==> src/rtl/ex_mem_stage_if.sv <==
// Execute-to-memory stage bus: upstream entry fields, downstream entry fields,
// branch resolution and forwarding taps.
interface ex_mem_stage_if #(
  parameter int DATA_W = 32,
  parameter int REG_W  = 5
);
  logic              in_valid;
  logic              in_ready;
  logic [DATA_W-1:0] alu_result;
  logic              zero_flag;
  logic [DATA_W-1:0] store_data;
  logic [REG_W-1:0]  dest_reg;
  logic              mem_read;
  logic              mem_write;
  logic              reg_write;
  logic              branch;
  logic              branch_ne;
  logic [DATA_W-1:0] pc_plus4;
  logic [DATA_W-1:0] branch_offset;
  logic              flush;
  logic              out_valid;
  logic              out_ready;
  logic [DATA_W-1:0] out_result;
  logic [DATA_W-1:0] out_store_data;
  logic [REG_W-1:0]  out_dest_reg;
  logic              out_mem_read;
  logic              out_mem_write;
  logic              out_reg_write;
  logic              branch_taken;
  logic [DATA_W-1:0] branch_target;
  logic              fwd_valid;
  logic [REG_W-1:0]  fwd_reg;
  logic [DATA_W-1:0] fwd_data;

  modport master (
    output in_valid, alu_result, zero_flag, store_data, dest_reg,
           mem_read, mem_write, reg_write, branch, branch_ne,
           pc_plus4, branch_offset, flush, out_ready,
    input  in_ready, out_valid, out_result, out_store_data, out_dest_reg,
           out_mem_read, out_mem_write, out_reg_write, branch_taken,
           branch_target, fwd_valid, fwd_reg, fwd_data
  );

  modport slave (
    input  in_valid, alu_result, zero_flag, store_data, dest_reg,
           mem_read, mem_write, reg_write, branch, branch_ne,
           pc_plus4, branch_offset, flush, out_ready,
    output in_ready, out_valid, out_result, out_store_data, out_dest_reg,
           out_mem_read, out_mem_write, out_reg_write, branch_taken,
           branch_target, fwd_valid, fwd_reg, fwd_data
  );
endinterface

==> src/rtl/ex_mem_stage.sv <==
// EX/MEM pipeline register with a two-entry skid buffer, branch resolution at
// accept time, and a forwarding tap from the main entry.
module ex_mem_stage #(
  parameter int DATA_W = 32,
  parameter int REG_W  = 5
) (
  input  logic         clk,
  input  logic         rst_n,
  ex_mem_stage_if.slave bus
);

  typedef struct packed {
    logic [DATA_W-1:0] result;
    logic [DATA_W-1:0] store;
    logic [REG_W-1:0]  dest;
    logic              mem_read;
    logic              mem_write;
    logic              reg_write;
  } entry_t;

  entry_t            w_in_entry;
  entry_t            r_main;
  entry_t            r_skid;
  entry_t            w_main_nxt;
  entry_t            w_skid_nxt;
  logic              r_main_valid;
  logic              r_skid_valid;
  logic              w_main_valid_nxt;
  logic              w_skid_valid_nxt;
  logic              r_in_ready;
  logic              r_br_taken;
  logic [DATA_W-1:0] r_br_target;
  logic              w_accept;
  logic              w_drain;
  logic              w_taken;
  logic [DATA_W-1:0] w_target;

  assign w_in_entry = {bus.alu_result, bus.store_data, bus.dest_reg,
                       bus.mem_read, bus.mem_write, bus.reg_write};
  assign w_accept   = bus.in_valid & r_in_ready & ~bus.flush;
  assign w_drain    = r_main_valid & bus.out_ready;
  assign w_taken    = bus.branch & (bus.zero_flag ^ bus.branch_ne);
  assign w_target   = bus.pc_plus4 + (bus.branch_offset << 2'd2);

  // Next-state selection for main and skid entries
  always_comb begin
    w_main_nxt       = r_main;
    w_skid_nxt       = r_skid;
    w_main_valid_nxt = r_main_valid;
    w_skid_valid_nxt = r_skid_valid;
    if (bus.flush) begin
      w_main_valid_nxt = 1'b0;
      w_skid_valid_nxt = 1'b0;
    end else if (!r_main_valid || w_drain) begin
      // Skid always refills main first so ordering is preserved.
      if (r_skid_valid) begin
        w_main_nxt       = r_skid;
        w_main_valid_nxt = 1'b1;
        w_skid_valid_nxt = 1'b0;
      end else if (w_accept) begin
        w_main_nxt       = w_in_entry;
        w_main_valid_nxt = 1'b1;
      end else begin
        w_main_valid_nxt = 1'b0;
      end
    end else if (w_accept) begin
      w_skid_nxt       = w_in_entry;
      w_skid_valid_nxt = 1'b1;
    end else begin
      w_skid_valid_nxt = r_skid_valid;
    end
  end

  // Entry storage, registered ready and branch outcome
  always_ff @(posedge clk or negedge rst_n) begin
    if (!rst_n) begin
      r_main       <= '0;
      r_skid       <= '0;
      r_main_valid <= 1'b0;
      r_skid_valid <= 1'b0;
      r_in_ready   <= 1'b1;
      r_br_taken   <= 1'b0;
      r_br_target  <= {DATA_W{1'b0}};
    end else begin
      r_main       <= w_main_nxt;
      r_skid       <= w_skid_nxt;
      r_main_valid <= w_main_valid_nxt;
      r_skid_valid <= w_skid_valid_nxt;
      r_in_ready   <= ~w_skid_valid_nxt;
      r_br_taken   <= w_accept & w_taken;
      if (w_accept && bus.branch) begin
        r_br_target <= w_target;
      end
    end
  end

  assign bus.in_ready       = r_in_ready;
  assign bus.out_valid      = r_main_valid;
  assign bus.out_result     = r_main.result;
  assign bus.out_store_data = r_main.store;
  assign bus.out_dest_reg   = r_main.dest;
  assign bus.out_mem_read   = r_main.mem_read;
  assign bus.out_mem_write  = r_main.mem_write;
  assign bus.out_reg_write  = r_main.reg_write;
  assign bus.branch_taken   = r_br_taken;
  assign bus.branch_target  = r_br_target;
  assign bus.fwd_valid      = r_main_valid & r_main.reg_write & (r_main.dest != {REG_W{1'b0}});
  assign bus.fwd_reg        = r_main.dest;
  assign bus.fwd_data       = r_main.result;

endmodule

==> src/flat_wrapper.sv <==
// flat-port wrapper written by rule: the top's interface ports become plain ports
module ex_mem_stage_flat 
#(
  parameter int DATA_W = 32,
  parameter int REG_W  = 5
)
  (clk, rst_n, bus_in_valid, bus_alu_result, bus_zero_flag, bus_store_data, bus_dest_reg, bus_mem_read, bus_mem_write, bus_reg_write, bus_branch, bus_branch_ne, bus_pc_plus4, bus_branch_offset, bus_flush, bus_out_ready, bus_in_ready, bus_out_valid, bus_out_result, bus_out_store_data, bus_out_dest_reg, bus_out_mem_read, bus_out_mem_write, bus_out_reg_write, bus_branch_taken, bus_branch_target, bus_fwd_valid, bus_fwd_reg, bus_fwd_data);
  ex_mem_stage_if #(.DATA_W(DATA_W), .REG_W(REG_W)) bus_i ();
  input  logic clk;
  input  logic rst_n;
  input wire logic [$bits(bus_i.in_valid)-1:0] bus_in_valid;
  input wire logic [$bits(bus_i.alu_result)-1:0] bus_alu_result;
  input wire logic [$bits(bus_i.zero_flag)-1:0] bus_zero_flag;
  input wire logic [$bits(bus_i.store_data)-1:0] bus_store_data;
  input wire logic [$bits(bus_i.dest_reg)-1:0] bus_dest_reg;
  input wire logic [$bits(bus_i.mem_read)-1:0] bus_mem_read;
  input wire logic [$bits(bus_i.mem_write)-1:0] bus_mem_write;
  input wire logic [$bits(bus_i.reg_write)-1:0] bus_reg_write;
  input wire logic [$bits(bus_i.branch)-1:0] bus_branch;
  input wire logic [$bits(bus_i.branch_ne)-1:0] bus_branch_ne;
  input wire logic [$bits(bus_i.pc_plus4)-1:0] bus_pc_plus4;
  input wire logic [$bits(bus_i.branch_offset)-1:0] bus_branch_offset;
  input wire logic [$bits(bus_i.flush)-1:0] bus_flush;
  input wire logic [$bits(bus_i.out_ready)-1:0] bus_out_ready;
  output wire logic [$bits(bus_i.in_ready)-1:0] bus_in_ready;
  output wire logic [$bits(bus_i.out_valid)-1:0] bus_out_valid;
  output wire logic [$bits(bus_i.out_result)-1:0] bus_out_result;
  output wire logic [$bits(bus_i.out_store_data)-1:0] bus_out_store_data;
  output wire logic [$bits(bus_i.out_dest_reg)-1:0] bus_out_dest_reg;
  output wire logic [$bits(bus_i.out_mem_read)-1:0] bus_out_mem_read;
  output wire logic [$bits(bus_i.out_mem_write)-1:0] bus_out_mem_write;
  output wire logic [$bits(bus_i.out_reg_write)-1:0] bus_out_reg_write;
  output wire logic [$bits(bus_i.branch_taken)-1:0] bus_branch_taken;
  output wire logic [$bits(bus_i.branch_target)-1:0] bus_branch_target;
  output wire logic [$bits(bus_i.fwd_valid)-1:0] bus_fwd_valid;
  output wire logic [$bits(bus_i.fwd_reg)-1:0] bus_fwd_reg;
  output wire logic [$bits(bus_i.fwd_data)-1:0] bus_fwd_data;
  assign bus_i.in_valid = bus_in_valid;
  assign bus_i.alu_result = bus_alu_result;
  assign bus_i.zero_flag = bus_zero_flag;
  assign bus_i.store_data = bus_store_data;
  assign bus_i.dest_reg = bus_dest_reg;
  assign bus_i.mem_read = bus_mem_read;
  assign bus_i.mem_write = bus_mem_write;
  assign bus_i.reg_write = bus_reg_write;
  assign bus_i.branch = bus_branch;
  assign bus_i.branch_ne = bus_branch_ne;
  assign bus_i.pc_plus4 = bus_pc_plus4;
  assign bus_i.branch_offset = bus_branch_offset;
  assign bus_i.flush = bus_flush;
  assign bus_i.out_ready = bus_out_ready;
  assign bus_in_ready = bus_i.in_ready;
  assign bus_out_valid = bus_i.out_valid;
  assign bus_out_result = bus_i.out_result;
  assign bus_out_store_data = bus_i.out_store_data;
  assign bus_out_dest_reg = bus_i.out_dest_reg;
  assign bus_out_mem_read = bus_i.out_mem_read;
  assign bus_out_mem_write = bus_i.out_mem_write;
  assign bus_out_reg_write = bus_i.out_reg_write;
  assign bus_branch_taken = bus_i.branch_taken;
  assign bus_branch_target = bus_i.branch_target;
  assign bus_fwd_valid = bus_i.fwd_valid;
  assign bus_fwd_reg = bus_i.fwd_reg;
  assign bus_fwd_data = bus_i.fwd_data;
  ex_mem_stage #(.DATA_W(DATA_W), .REG_W(REG_W)) u_core (.clk(clk), .rst_n(rst_n), .bus(bus_i));
endmodule
==> config.mk <==
export PLATFORM = asap7
export DESIGN_NAME = ex_mem_stage_flat
export DESIGN_NICKNAME = d
export VERILOG_FILES = /design/src/rtl/ex_mem_stage_if.sv /design/src/rtl/ex_mem_stage.sv /design/src/flat_wrapper.sv
export SDC_FILE = /design/constraint.sdc
export NUM_CORES = 1
export LEC_CHECK = 0
export BUFFER_PORTS_ARGS = -buffer_cell BUFx2_ASAP7_75t_R
export CAP_MARGIN = 20
export CELL_PAD_IN_SITES_DETAIL_PLACEMENT = 1
export CELL_PAD_IN_SITES_GLOBAL_PLACEMENT = 1
export CORE_ASPECT_RATIO = 1.1
export CORE_MARGIN = 3
export CORE_UTILIZATION = 42
export CORNER = WC
export CTS_CLUSTER_DIAMETER = 40
export CTS_CLUSTER_SIZE = 20
export DETAILED_ROUTE_END_ITERATION = 12
export PLACE_DENSITY = 0.77
export SKIP_LAST_GASP = 1
export SLEW_MARGIN = 0
export SYNTH_ARGS = -nofsm -noshare
export SYNTH_HDL_FRONTEND = slang
export SYNTH_SLANG_ARGS = --single-unit
==> constraint.sdc <==
# times in ps, capacitances in fF
create_clock -name clk -period 840 [get_ports clk]
set_input_delay 0 -clock clk [delete_from_list [all_inputs] [get_ports clk]]
set_output_delay 0 -clock clk [all_outputs]
set_load 10 [all_outputs]
Word-level counts from Yosys, hierarchy flattened --
Index checks and enable logic that the tools add are counted.
Word-level totals: bits in registers 180, input bits 144, output and inout port bits 145, logic and storage cells 46
Operators by class: $add $sub $neg 1, muxes and demuxes 9, bitwise gates (word level) 11, reductions and logical operators 8
Operators with widths (count):
- $mux W72 | 2
- $add A32 B32 Y32 | 1
- $and A1 B1 Y1 | 7
- $mux W1 | 7
- $reduce_and A3 Y1 | 2
- $reduce_bool A5 Y1 | 1
- $reduce_bool A2 Y1 | 2
- $not A1 Y1 | 3
- $logic_and A1 B1 Y1 | 1
- $logic_not A1 Y1 | 1
- $logic_or A1 B1 Y1 | 1
- $xor A1 B1 Y1 | 1

Longest topological paths before layout --
Gate-level depths: netlist (run 1).
word-level depth 6, depth in mapped cells 10, gate-level depth less buffers 9

Least setup slack after synthesis (run 1) --
No wires, ideal clock.
path kind reg2reg, start register u_core.r_in_ready (netlist: u_core.bus.in_ready), end register u_core.r_br_target[3] (netlist: u_core.bus.branch_target[3]), setup time 35.5 ps, arrival 456.2 ps, required time 804.5 ps, slack 348.2 ps, cell stages (with the launch flop) 7, path buffers 3, period minus slack after synthesis 491.8 ps, cells stage by stage DFFASRHQNx1 -> INVx1 -> AND4x1 -> BUFx2 -> BUFx2 -> BUFx2 -> OA21x2
On the way: longest elaborated chain between the ends 3
Ends and longest elaborated chain:
- from (decl) | RTL line ex_mem_stage.sv:30 | logic r_in_ready;
- from (signal assigned) | RTL line ex_mem_stage.sv:89 | r_in_ready <= ~w_skid_valid_nxt;
- $and A1 B1 Y1 (2 in series) | RTL line ex_mem_stage.sv:40 | assign w_accept = bus.in_valid & r_in_ready & ~bus.flush;
- $logic_and A1 B1 Y1 | RTL line ex_mem_stage.sv:91 | if (w_accept && bus.branch) begin
- to (signal assigned) | RTL line ex_mem_stage.sv:83 | r_br_target <= {DATA_W{1'b0}};
- to (signal assigned) | RTL line ex_mem_stage.sv:92 | r_br_target <= w_target;
- to (decl) | RTL line ex_mem_stage.sv:32 | logic [DATA_W-1:0] r_br_target;
No other way between the ends. A chain may end at the register's enable or synchronous reset.

Worst setup path in the final report (run 1) --
start register u_core.r_skid_valid, end register u_core.r_main, in the netlist u_core.bus.out_store_data[2]
On the way: longest elaborated chain between the ends 2, elaborated cells on any way between the ends 3, classes of those cells mux: 1; reduce/logical: 2
Ends and longest elaborated chain:
- from (decl) | RTL line ex_mem_stage.sv:27 | logic r_skid_valid;
- from (signal assigned) | RTL line ex_mem_stage.sv:88 | r_skid_valid <= w_skid_valid_nxt;
- $reduce_bool A2 Y1 (no line)
- $reduce_and A3 Y1 (no line)
- to (signal assigned) | RTL line ex_mem_stage.sv:85 | r_main <= w_main_nxt;
- to (decl) | RTL line ex_mem_stage.sv:22 | entry_t r_main;
Parallel ways exist; a longest one is shown, timed or not.

==> results of run 1 <==
power groups by stage:
| stage | Sequential, mW | Combinational, mW | Clock, mW |
|---|---|---|---|
| 2_1_floorplan | 0.284 | 0.269 | 0 |
| 5_1_grt | 0.289 | 0.405 | 0.171 |
| 4_1_cts | 0.285 | 0.377 | 0.165 |
| 3_3_place_gp | 0.287 | 0.330 | 0 |
| 3_5_place_dp | 0.289 | 0.333 | 0 |
| 6_report | 0.286 | 0.389 | 0.164 |
cells in the mapped netlist, types with 4 or more instances:
library cell             instances  area [um^2]
NAND3x1_ASAP7_75t_R              7         1.12
INVx1_ASAP7_75t_R              117         5.12
AO221x1_ASAP7_75t_R              8         1.17
XOR2x1_ASAP7_75t_R               4        0.700
OAI21x1_ASAP7_75t_R              4        0.467
AO21x1_ASAP7_75t_R             108         9.45
DFFASRHQNx1_ASAP7_75t_R        180         68.2
OR3x1_ASAP7_75t_R                8        0.700
AND4x1_ASAP7_75t_R               8        0.816
AOI21x1_ASAP7_75t_R             77         8.98
XOR2x2_ASAP7_75t_R              33         5.29
OR4x1_ASAP7_75t_R               11         1.12
BUFx2_ASAP7_75t_R               94         6.85
NOR2x1_ASAP7_75t_R              80         7.00
OR2x2_ASAP7_75t_R               30         2.62
AND2x2_ASAP7_75t_R              68         5.95
MAJx2_ASAP7_75t_R               27         3.54
OA211x2_ASAP7_75t_R             85         9.91
NAND2x1_ASAP7_75t_R             86         7.52
XNOR2x2_ASAP7_75t_R              8         1.28
AND3x1_ASAP7_75t_R              23         2.01
OA21x2_ASAP7_75t_R              21         2.14
cell type report:
cell class                 count  area, um^2  area share, %
sequential                   180        68.2           31.1
multi-input combinational    722        76.0           34.7
tie                          180        7.87           3.59
clock inverter                11        1.47          0.672
clock buffer                  21        4.02           1.84
inverter                     117        5.12           2.33
timing repair buffer         709        52.2           23.8
tap                          148        4.32           1.97
path summary, 6_finish.rpt:
check / from / endpoint / slack (ps) / cells past startpoint
min in group asynchronous: rst_n / u_core.bus.fwd_data[11] / 9 / 6
min reg2reg: u_core.bus.out_store_data[14] / u_core.bus.out_store_data[14] / 83 / 1
min: bus_in_valid / u_core.bus.in_ready / 5 / 7
max: u_core.r_skid_valid / u_core.bus.out_store_data[2] / 246 / 5
max reg2reg: u_core.r_skid_valid / u_core.bus.out_store_data[2] / 246 / 5
max in group asynchronous: rst_n / u_core.bus.in_ready / 689 / 6
layout by cell type (no fill, tap or decap), types with 3 or more instances in the layout:
cell	count
BUFx8_ASAP7_75t_R	3
AOI21x1_ASAP7_75t_R	77
BUFx10_ASAP7_75t_R	18
INVx5_ASAP7_75t_R	4
AND3x1_ASAP7_75t_R	23
OR4x1_ASAP7_75t_R	11
NAND3x1_ASAP7_75t_R	7
AOI211x1_ASAP7_75t_R	3
OR3x1_ASAP7_75t_R	8
AO32x1_ASAP7_75t_R	3
XOR2x1_ASAP7_75t_R	4
AO21x1_ASAP7_75t_R	108
OAI21x1_ASAP7_75t_R	4
INVx1_ASAP7_75t_R	117
OA211x2_ASAP7_75t_R	85
NOR2x1_ASAP7_75t_R	80
BUFx3_ASAP7_75t_R	5
AND2x2_ASAP7_75t_R	68
XOR2x2_ASAP7_75t_R	33
BUFx2_ASAP7_75t_R	699
AOI221x1_ASAP7_75t_R	3
INVx3_ASAP7_75t_R	3
AND4x1_ASAP7_75t_R	8
AOI22x1_ASAP7_75t_R	3
AO221x1_ASAP7_75t_R	8
MAJx2_ASAP7_75t_R	27
OR2x2_ASAP7_75t_R	30
DFFASRHQNx1_ASAP7_75t_R	180
TIEHIx1_ASAP7_75t_R	180
OA21x2_ASAP7_75t_R	21
NAND2x1_ASAP7_75t_R	86
XNOR2x2_ASAP7_75t_R	8
critical path, stage by stage (launching register included):
cell and delay (ps):
DFFASRHQNx1_ASAP7_75t_R 88, BUFx5_ASAP7_75t_R 91, BUFx5_ASAP7_75t_R 148, NAND2x1_ASAP7_75t_R 36, OA211x2_ASAP7_75t_R 68, AOI21x1_ASAP7_75t_R 20
metal layers:
| metal | vias up | routed length, um | global-route usage, % |
|---|---|---|---|
| M1 | 5145 | - | - |
| M2 | 7764 | 1740 | 18.0 |
| M3 | 838 | 2600 | 18.9 |
| M4 | 159 | 671 | 4.77 |
| M5 | 2 | 238 | 3.20 |
| M6 | 0 | 0 | 0 |
| M7 | - | 0 | 0 |
cells by family after synthesis:
family,Yosys count
other,1
DFF,180
adders and majority gates,28
xor gates and xnor gates,45
buffers and inverters,213
and+or+nand+nor,328
AOI/OAI and AO/OA,321
through the flow:
| step | util (%) | instances | power (mW) |
|---|---|---|---|
| 2_1_floorplan | - | 1295 | 0.553 |
| 3_3_place_gp | 50.1 | 1645 | 0.617 |
| 3_5_place_dp | 50.1 | 1645 | 0.622 |
| 4_1_cts | 58.3 | 2013 | 0.828 |
| 5_1_grt | 59.8 | 2088 | 0.865 |
| 6_report | 59.8 | 2088 | 0.839 |
==> results.md, run 1 <==
Layout:
- The fill cell total of the finished layout is 2863.
- Cells with a size suffix above 1 make up 52.6% of the layout.
- The number of antenna diodes in the final layout is 0.
- From synthesis to final layout, the design area changed by 40.1%.
- The net total in the final layout is 2072.
- The number of flip-flops in the largest register is 72.
- The finished cells cover 219 um^2.
- The largest register by flop count is u_core.r_skid.

Timing:
- The setup TNS is 0 ps.
- The final hold violation count is 0.
- The peak clock frequency supported by timing is 1680 MHz.
- In this run the tightest slew margin relative to its limit is 3.60%.
- Setup repair after global routing left no endpoint under its margin.
- In the post-route analysis, the smallest setup slack over all paths is 246 ps.
- Setup violations remaining at the end of the flow were counted as 0.
- The final max-slew violation count is 0.
- At the pin with the least slew margin, the transition time is 308 ps.
- After layout, the minimum clock period comes to 594 ps.
- The final period utilization is 70.7%.
- The clock arrives with 8.16 ps of skew.
- On the final layout, the worst hold slack is 5.14 ps.

Drt:
- Across all layers, the routed design uses 13900 vias.
- The first-iteration detailed-routing DRC count is 229.
- The mean number of vias per cell is 6.66.
- The total detailed-routing wirelength is 5250 um.
- The wire length per cell after detailed routing is 2.51 um.
- The number of remaining DRC errors is 0.
- The count of nets left with antenna violations once routing finished came out at 0.
- The first TritonRoute pass finished after 4 iterations.

Synthesis:
- The post-synthesis share of cell area spent on and, or, nand and nor gates is 19.0%.
- The main combinational cell family by area after synthesis is compound AO/OA/AOI/OAI gates.
- The fraction of registers with async set or reset after synthesis is 100%.
- For this run, the register share of the synthesized area comes to 43.6%.
- Summing the areas of all fa, ha and maj instances in the mapped netlist gives 2.40% of the synthesized area.
- The number of distinct library cells after synthesis is 39.
- The synthesized netlist devotes 22.5% of its cell area to compound gates.
- Summing the areas of all xor and xnor instances in the mapped netlist gives 4.65% of the synthesized area.
- The summed instance area of the synthesized netlist is 156 um^2.
- The gate count after technology mapping is 1116.
- Each instance of the synthesized netlist takes up on average 0.140 um^2.
- The most used flip-flop cell after synthesis is DFFASRHQNx1_ASAP7_75t_R.
- The synthesis warning total is 1.
- The total of flip-flops plus latches after synthesis is 180.

Clocking:
- For this design, the sink count on the clock tree is 180.
- Buffers added to address setup during post-CTS repair amount to 0.
- The tree is rooted in a BUFx4_ASAP7_75t_R.
- In this run, post-CTS hold repair placed 336 buffers.
- The number of buffers inserted during clock tree synthesis is 17.
- TritonCTS built the clock tree.
- At the later pin of the worst-skew pair, clock insertion delay measures 128 ps.
- After clock tree synthesis, the clock-pin slew on the worst setup and hold paths is 26 ps.
- The clock passes through at most 2 buffers.
- The H-tree was split into 4 levels.

Pwr:
- The power share of the sequential group is 34.1%.
- Internal power comes to 0.486 mW.
- The power share of the combinational group is 46.3%.
- The share of total power consumed by net switching is 41.7%.
- For this design the static power due to leakage is 2130 nW.
- The total net switching power is 0.350 mW.
- The relative contribution of the clock network to total power is 19.5%.
- VDD sags by at most 1.40 mV.
- The total power density per cell area is 3830 nW/um^2.

Setup path:
- The type of element capturing the critical path is a flip-flop.
- The type of the worst setup path is reg -> reg.
- For the worst setup path, the data arrival time is 682 ps.
- The required time at the worst-slack endpoint is 928 ps.
- The nature of the critical path startpoint is a flip-flop.
- The highest net fanout along the worst path is 77.

Floorplan:
- The region available for standard cell placement spans 367 um^2.
- The number of placement rows is 74.
- The overall die height is 26.2 um.
- The I/O pin total is 289.
- The floorplan step defined a die boundary enclosing 640 um^2.
- The die width is 24.4 um.
- The starting utilization of the core area is 42.6%.

Place:
- The detailed-placement wirelength estimate is 3330 um.
- The worst setup timing slack at the placement stage is 302 ps.
- The routability congestion estimate is 0.551.
- The placed instances occupy a cell area of 184 um^2.
- The count of input and output buffers is 286.

Global route:
- The via count of the first global-routing pass is 13300.
- Entering global routing, the biggest net connects 89 pins.
- The global-route congestion overflow total is 0.
- The overall routing resource usage is 9.18%.
- The first global-routing pass estimated 7550 um of wire.

Hold path:
- In this run the worst hold path is classified as in -> reg.

Run status:
- The flow ran to the end, and the final reports show no timing, DRC or antenna violations.

Job:
- The count of max-cap constraint violations is 0.
Note: power is estimated with default switching activity, not from simulation.
==> run 2: changes to the inputs <==
==> constraint.sdc (replaced) <==
# times in ps, capacitances in fF
create_clock -name clk -period 570 [get_ports clk]
set_input_delay 0 -clock clk [delete_from_list [all_inputs] [get_ports clk]]
set_output_delay 0 -clock clk [all_outputs]
set_load 10 [all_outputs]
==> results.md, run 2 (synthesized netlist as in run 1, its figures left out) <==
Place:
- The detailed-placement wirelength estimate is 3400 um (+2.1%).
- The count of input and output buffers is 286 (unchanged).
- The routability congestion estimate came to 0.551 (about the same).

Clocking:
- The CTS H-tree depth came to 4 (unchanged).
- The TritonCTS sink count was 180 (unchanged).
- The largest buffer count on any clock path came to 2 (unchanged).
- The number of buffers inserted during clock tree synthesis is 17 (unchanged).
- The buffer count from post-CTS setup fixing is 0 (unchanged).
- The cell sitting at the root of the clock tree is a BUFx4_ASAP7_75t_R.
- The clock latency reported for the late side of the worst-skew pair came to 130 ps (+2 ps).
- TritonCTS built the clock tree.
- The clock input transition at the sequential cells of the worst setup and hold paths was 27 ps (+2 ps).

Floorplan:
- The I/O pin total is 289 (unchanged).
- The starting utilization of the core area is 42.6% (unchanged).
- The number of placement rows is 74 (unchanged).
- The die width is 24.4 um (unchanged).
- The overall die area is 640 um^2 (unchanged).
- The overall die height is 26.2 um (unchanged).
- The area inside the core boundary came to 367 um^2 (unchanged).

Setup path:
- Traced cell by cell, the critical path runs through INVx1 > NAND2x1 > OR3x1 > BUFx2 > OR2x2 > AOI211x1 > AOI221x1 > BUFx2.
- The highest net fanout along the worst path is 18 (-77%).
- The type of the worst setup path is reg -> reg.
- The data arrival at the endpoint of the critical path is 597 ps (-85 ps).
- In this design, the critical path's most frequently occurring cell is BUFx2_ASAP7_75t_R.
- The peak per-stage delay on the critical path is 117 ps (-31 ps).
- STA classifies the critical path endpoint as a flip-flop.
- STA classifies the critical path startpoint as a flip-flop.
- On the critical path, the stage with the largest delay is an instance of OR3x1_ASAP7_75t_R.
- The required time at the worst-slack endpoint is 668 ps (-261 ps).

Drt:
- The wire length per cell after detailed routing is 2.55 um (+1.5%).
- The total detailed-routing wirelength is 5370 um (+2.4%).
- The number of remaining DRC errors is 0 (unchanged).
- The first-iteration detailed-routing DRC count is 273 (+19%).
- The iteration count of the initial detailed-routing pass was 6 (+2).
- The number of vias in the routed layout is 14100 (+1.2%).
- The count of nets left with antenna violations after detail routing is 0 (unchanged).
- The mean number of vias per cell is 6.68 (+0.33%).
- The M3 wire length is 2710 um (+4.5%).
- The M4 wire length is 663 um (-1.2%).
- The length of routed wiring on M2 is 1720 um (-1.3%).

Timing:
- Setup repair after global routing left no endpoint under its margin.
- The final setup skew is 7.73 ps (-0.428 ps).
- The setup TNS was 0 ps (unchanged).
- The minimum period implied by the final worst setup slack is 500 ps (-94.5 ps).
- The pin slew with the least headroom to its limit came to 263 ps (-45.8 ps).
- The count of endpoints failing setup in the final report came to 0 (unchanged).
- The final period utilization is 87.7% (+17 points).
- The final hold violation count is 0 (unchanged).
- The final max-slew violation count is 0 (unchanged).
- The worst max-slew margin expressed relative to the limit came to 17.9% (+14 points).
- The peak clock frequency supported by timing is 2000 MHz (+19%).

Pwr:
- The total power draw is 1.23 mW (+47%).
- The worst voltage drop across the vdd grid came to 1.75 mV (+25%).
- The total power density per cell area is 5580 nW/um^2 (+46%).
- The leakage power of the design is 2150 nW (+0.99%).

Layout:
- The area taken by multi-input logic gates came to 76.0 um^2 (unchanged).
- The fill cell total of the finished layout was 2850 (-0.45%).
- The number of flip-flops in the largest register is 72 (unchanged).
- The net total in the final layout is 2091 (+0.92%).
- The fraction of layout cells with a size suffix above 1 is 53.1% (+0.46 points).
- The total inserted antenna cells came to 0 (unchanged).
- The largest register by flop count is u_core.r_skid.
- The top cell types in the final layout, fill and taps aside, are 719 x BUFx2_ASAP7_75t_R, 180 x DFFASRHQNx1_ASAP7_75t_R, 180 x TIEHIx1_ASAP7_75t_R.
- The relative area change from synthesis to final layout is 40.9%.
- The most frequent standard cell in the layout excluding fill and tap cells is BUFx2_ASAP7_75t_R.
- The register area is 68.2 um^2 (unchanged).

Global route:
- The global-route congestion overflow total was 0 (unchanged).
- The via count of the first global-routing pass came to 13300 (-0.29%).
- The largest net degree at the start of global routing is 82 (-7.9%).
- The global-route wire length before repair came to 7740 um (+2.5%).
- The overall routing resource usage was 9.54% (+0.37 points).

Hold path:
- The path class of the tightest hold or removal check is in -> reg.

Run status:
- The flow ran to the end, and the final reports show no timing, DRC or antenna violations.

Job:
- The count of max-cap constraint violations was 0 (unchanged).
run 2: cell count changes in the layout (fill, tap and decap cells not counted), sizes merged:
| cell | delta |
|---|---|
| BUF | +17 |
| INV | +2 |
run 2: metal layers:
layer  vias up  global-route usage [%]  part of all wire [%]
M6           0                       0                     0
M2        7802                    18.3                    32
M1        5183                       -                     -
M7           -                       0                     0
M4         185                    4.70                    12
M5           0                    3.61                   5.2
M3         911                    20.0                    50
run 2: what timing repair did:
| action | in CTS | in global routing |
|---|---|---|
| hold endpoints to repair | 259 | 30 |
| hold buffers | 338 | 86 |
| setup endpoints to repair | 0 | 0 |
run 2: metrics by stage:
stage          utilization (%)  instance area (um^2)  hold WS [ps]  std cells  setup slack [ps]
2_1_floorplan                -                   164         -42.8       1295              78.2
5_1_grt                   60.1                   220         0.440       2107              41.9
3_5_place_dp              50.2                   184          35.4       1651               102
3_3_place_gp              50.2                   184          35.8       1651               104
4_1_cts                   58.4                   214         -51.7       2021              92.0
6_report                  60.1                   220          8.87       2107              70.4
run 2: path summary, 6_finish.rpt:
path | slack (ps) | cells past startpoint | endpoint | start
max | 70 | 8 | u_core.bus.branch_target[29] | u_core.bus.in_ready
min | 9 | 6 | u_core.r_skid[55] | bus_alu_result[15]
max reg2reg | 70 | 8 | u_core.bus.branch_target[29] | u_core.bus.in_ready
min reg2reg | 83 | 1 | u_core.bus.fwd_data[22] | u_core.bus.fwd_data[22]
max in group asynchronous | 388 | 6 | u_core.bus.in_ready | rst_n
min in group asynchronous | 27 | 6 | u_core.bus.fwd_data[10] | rst_n
run 2: area by class of cell:
class	count	share of cell area, %
Sequential cell	180	31.0
Clock buffer	19	1.65
Inverter	117	2.32
Tie cell	180	3.57
Timing Repair Buffer	728	24.4
Tap cell	148	1.96
Clock inverter	13	0.727
Multi-Input combinational cell	722	34.5
run 2: critical path: cells and delay by family (launching register included):
family	cells	cell delay [ps]
simple gates	3	194
compound gates	2	43
buf+inv	3	143
flops	1	82
run 2: power breakdown:
part / leakage (nW) / internal (mW) / switching, mW
Sequential: 461 / 0.370 / 0.0521
Combinational: 1600 / 0.224 / 0.349
Clock: 94.1 / 0.114 / 0.118
==> run 3: changes to the inputs <==
==> constraint.sdc (replaced) <==
# times in ps, capacitances in fF
create_clock -name clk -period 525 [get_ports clk]
set_input_delay 78.75 -clock clk [delete_from_list [all_inputs] [get_ports clk]]
set_output_delay 78.75 -clock clk [all_outputs]
set_load 10 [all_outputs]
==> results.md, run 3 (synthesized netlist as in run 1, its figures left out) <==
Timing:
- The peak clock frequency supported by timing is 2040 MHz.
- The pin slew with the least headroom to its limit is 305 ps (+42.0 ps).
- The worst max-slew margin expressed relative to the limit is 4.79% (-13 points).
- Setup repair after global routing left no endpoint under its margin.
- The count of endpoints failing setup in the final report is 0 (unchanged).
- The final setup skew is 7.43 ps (-0.305 ps).
- The final max-slew violation count was 0 (unchanged).
- The final hold violation count is 0 (unchanged).
- The final period utilization is 93.6%.
- The setup TNS came to 0 ps (unchanged).
- The worst hold margin was 10.3 ps (+1.45 ps).
- After layout, the minimum clock period comes to 491 ps.

Pwr:
- The total net switching power is 0.530 mW (+2.1%).
- The worst voltage drop across the vdd grid is 2.19 mV (+25%).
- The power share of the sequential group is 35.7% (+1.3 points).
- The total power density per cell area is 6350 nW/um^2 (+14%).
- The relative contribution of the clock network to total power is 21.4% (+2.5 points).
- The internal power contribution is 0.745 mW (+5.2%).
- The leakage power of the design was 1900 nW (-11%).
- The share of total power consumed by net switching was 41.5% (-0.73 points).
- The power share of the combinational group is 42.8% (-4.0 points).

Drt:
- The length of routed wiring on M2 is 1590 um (-7.7%).
- The mean number of vias per cell is 6.84 (+2.3%).
- The uppermost layer routed is M5.
- The number of remaining DRC errors is 0 (unchanged).
- The wire length per cell after detailed routing is 2.53 um (-0.62%).
- The M4 wire length came to 613 um (-7.5%).
- The M3 wire length was 2180 um (-20%).
- The iteration count of the initial detailed-routing pass is 4 (-2).
- The total detailed-routing wirelength is 4640 um (-14%).
- The count of nets left with antenna violations after detail routing came to 0 (unchanged).
- The first-iteration detailed-routing DRC count came to 337 (+23%).
- The number of vias in the routed layout is 12500 (-11%).

Floorplan:
- The starting utilization of the core area is 42.6% (unchanged).
- The die width is 24.4 um (unchanged).
- The number of placement rows was 74 (unchanged).
- The overall die area is 640 um^2 (unchanged).
- The area inside the core boundary came to 367 um^2 (unchanged).
- The overall die height is 26.2 um (unchanged).
- The I/O pin total came to 289 (unchanged).

Setup path:
- STA classifies the critical path endpoint as an output port.
- STA classifies the critical path startpoint as a flip-flop.
- The slowest stage of the critical path is the DFFASRHQNx1_ASAP7_75t_R cell.
- The count of buffering cells on the critical path with inverters included is 2 (-1).
- The data arrival at the endpoint of the critical path came to 412 ps (-185 ps).
- The required time at the worst-slack endpoint came to 446 ps (-221 ps).
- The highest net fanout along the worst path is 3 (-15).
- The critical path goes through AND5x1 > OR3x1 > INVx1 > BUFx2.
- The type of the worst setup path is reg -> out.
- The category of cells accounting for the largest share of critical-path delay is flip-flops.
- The peak per-stage delay on the critical path is 110 ps (-7 ps).

Layout:
- The largest register by flop count is u_core.r_skid.
- The fraction of layout cells with a size suffix above 1 is 45.3% (-7.8 points).
- The number of flip-flops in the largest register is 72 (unchanged).
- The relative area change from synthesis to final layout is 28.5%.
- The most frequent standard cell in the layout excluding fill and tap cells is BUFx2_ASAP7_75t_R.
- Leaving out fill and tap cells, the most frequent cells in the layout are 434 x BUFx2_ASAP7_75t_R, 180 x DFFASRHQNx1_ASAP7_75t_R, 180 x TIEHIx1_ASAP7_75t_R.
- The net total in the final layout is 1813 (-13%).
- The total inserted antenna cells was 0 (unchanged).

Job:
- The count of max-cap constraint violations is 0 (unchanged).

Place:
- The detailed-placement wirelength estimate is 3470 um (+2.1%).
- The routability congestion estimate is 0.550 (-0.11%).
- The count of input and output buffers was 286 (unchanged).

Clocking:
- The number of buffers inserted during clock tree synthesis came to 17 (unchanged).
- The CTS H-tree depth is 4 (unchanged).
- The cell at the root of the clock tree is BUFx4_ASAP7_75t_R.
- The buffer count from post-CTS setup fixing came to 0 (unchanged).
- TritonCTS built the clock tree.
- The post-cts hold buffer count is 86 (-75%).
- The clock input transition at the sequential cells of the worst setup and hold paths was 27 ps (about the same).
- The TritonCTS sink count was 180 (unchanged).
- The clock latency reported for the late side of the worst-skew pair is 129 ps (about the same).
- The largest buffer count on any clock path is 2 (unchanged).

Global route:
- The global-route congestion overflow total is 0 (unchanged).
- The global-route wire length before repair came to 6700 um (-13%).
- The overall routing resource usage is 8.27% (-1.3 points).
- The via count of the first global-routing pass is 11700 (-12%).
- The largest net degree at the start of global routing is 87 (+6.1%).

Hold path:
- In this run the worst hold path is classified as in -> reg.

Run status:
- The flow ran to the end, and the final reports show no timing, DRC or antenna violations.
## run 3: cell types whose count changed in the layout (fill, tap and decap cells not counted), sizes merged
cell | before | now
BUF | 747 | 475
INV | 128 | 122
## run 3: through the flow
step	cell area, um^2	setup slack [ps]	power (mW)	util [%]	std cells
3_3_place_gp	185	0.496	0.989	50.6	1666
3_5_place_dp	185	-1.30	0.997	50.6	1666
4_1_cts	198	20.4	1.28	53.9	1784
5_1_grt	201	7.34	1.32	54.8	1829
6_report	201	33.8	1.28	54.8	1829
2_1_floorplan	164	13.6	0.883	-	1295
## run 3: metal layers
layer,GRT usage [%],vias up
M1,-,4627
M2,16.7,6992
M3,16.0,718
M4,4.85,169
M5,3.05,0
M6,0,0
M7,0,-
## run 3: worst paths after layout
kind,start,to,slack (ps),cells after the start
worst max-delay path,u_core.bus.fwd_reg[3],bus_fwd_valid,34,4
worst min-delay path,bus_flush,u_core.bus.out_valid,10,3
worst max register to register,u_core.bus.in_ready,u_core.bus.branch_target[9],61,6
worst min register to register,u_core.bus.fwd_data[12],u_core.bus.fwd_data[12],83,1
max in group asynchronous,rst_n,u_core.bus.out_store_data[21],370,5
min in group asynchronous,rst_n,u_core.bus.branch_target[22],24,4
## run 3: worst register-to-register path, stage by stage, from the launching register on
cell	delay (ps)
DFFASRHQNx1_ASAP7_75t_R	83
INVx1_ASAP7_75t_R	25
NAND2x1_ASAP7_75t_R	35
OR3x1_ASAP7_75t_R	100
BUFx6f_ASAP7_75t_R	65
BUFx2_ASAP7_75t_R	69
OA21x2_ASAP7_75t_R	56
## run 3: power groups by stage
stage / Clock (mW) / Sequential (mW) / Combinational, mW
floorplan: 0 / 0.454 / 0.429
global placement: 0 / 0.460 / 0.529
detailed placement: 0 / 0.462 / 0.535
CTS: 0.279 / 0.456 / 0.546
global route: 0.290 / 0.462 / 0.571
finish: 0.274 / 0.457 / 0.547
## run 3: final cells by class
| type | count | area [um^2] |
|---|---|---|
| tie | 180 | 7.87 |
| sequential | 180 | 68.2 |
| inverter | 117 | 5.12 |
| fill | 2691 | 166 |
| multi-input combinational | 722 | 76.0 |
| clock buffer | 25 | 4.75 |
| clock inverter | 7 | 1.11 |
| timing repair buffer | 450 | 33.6 |
| tap | 148 | 4.32 |
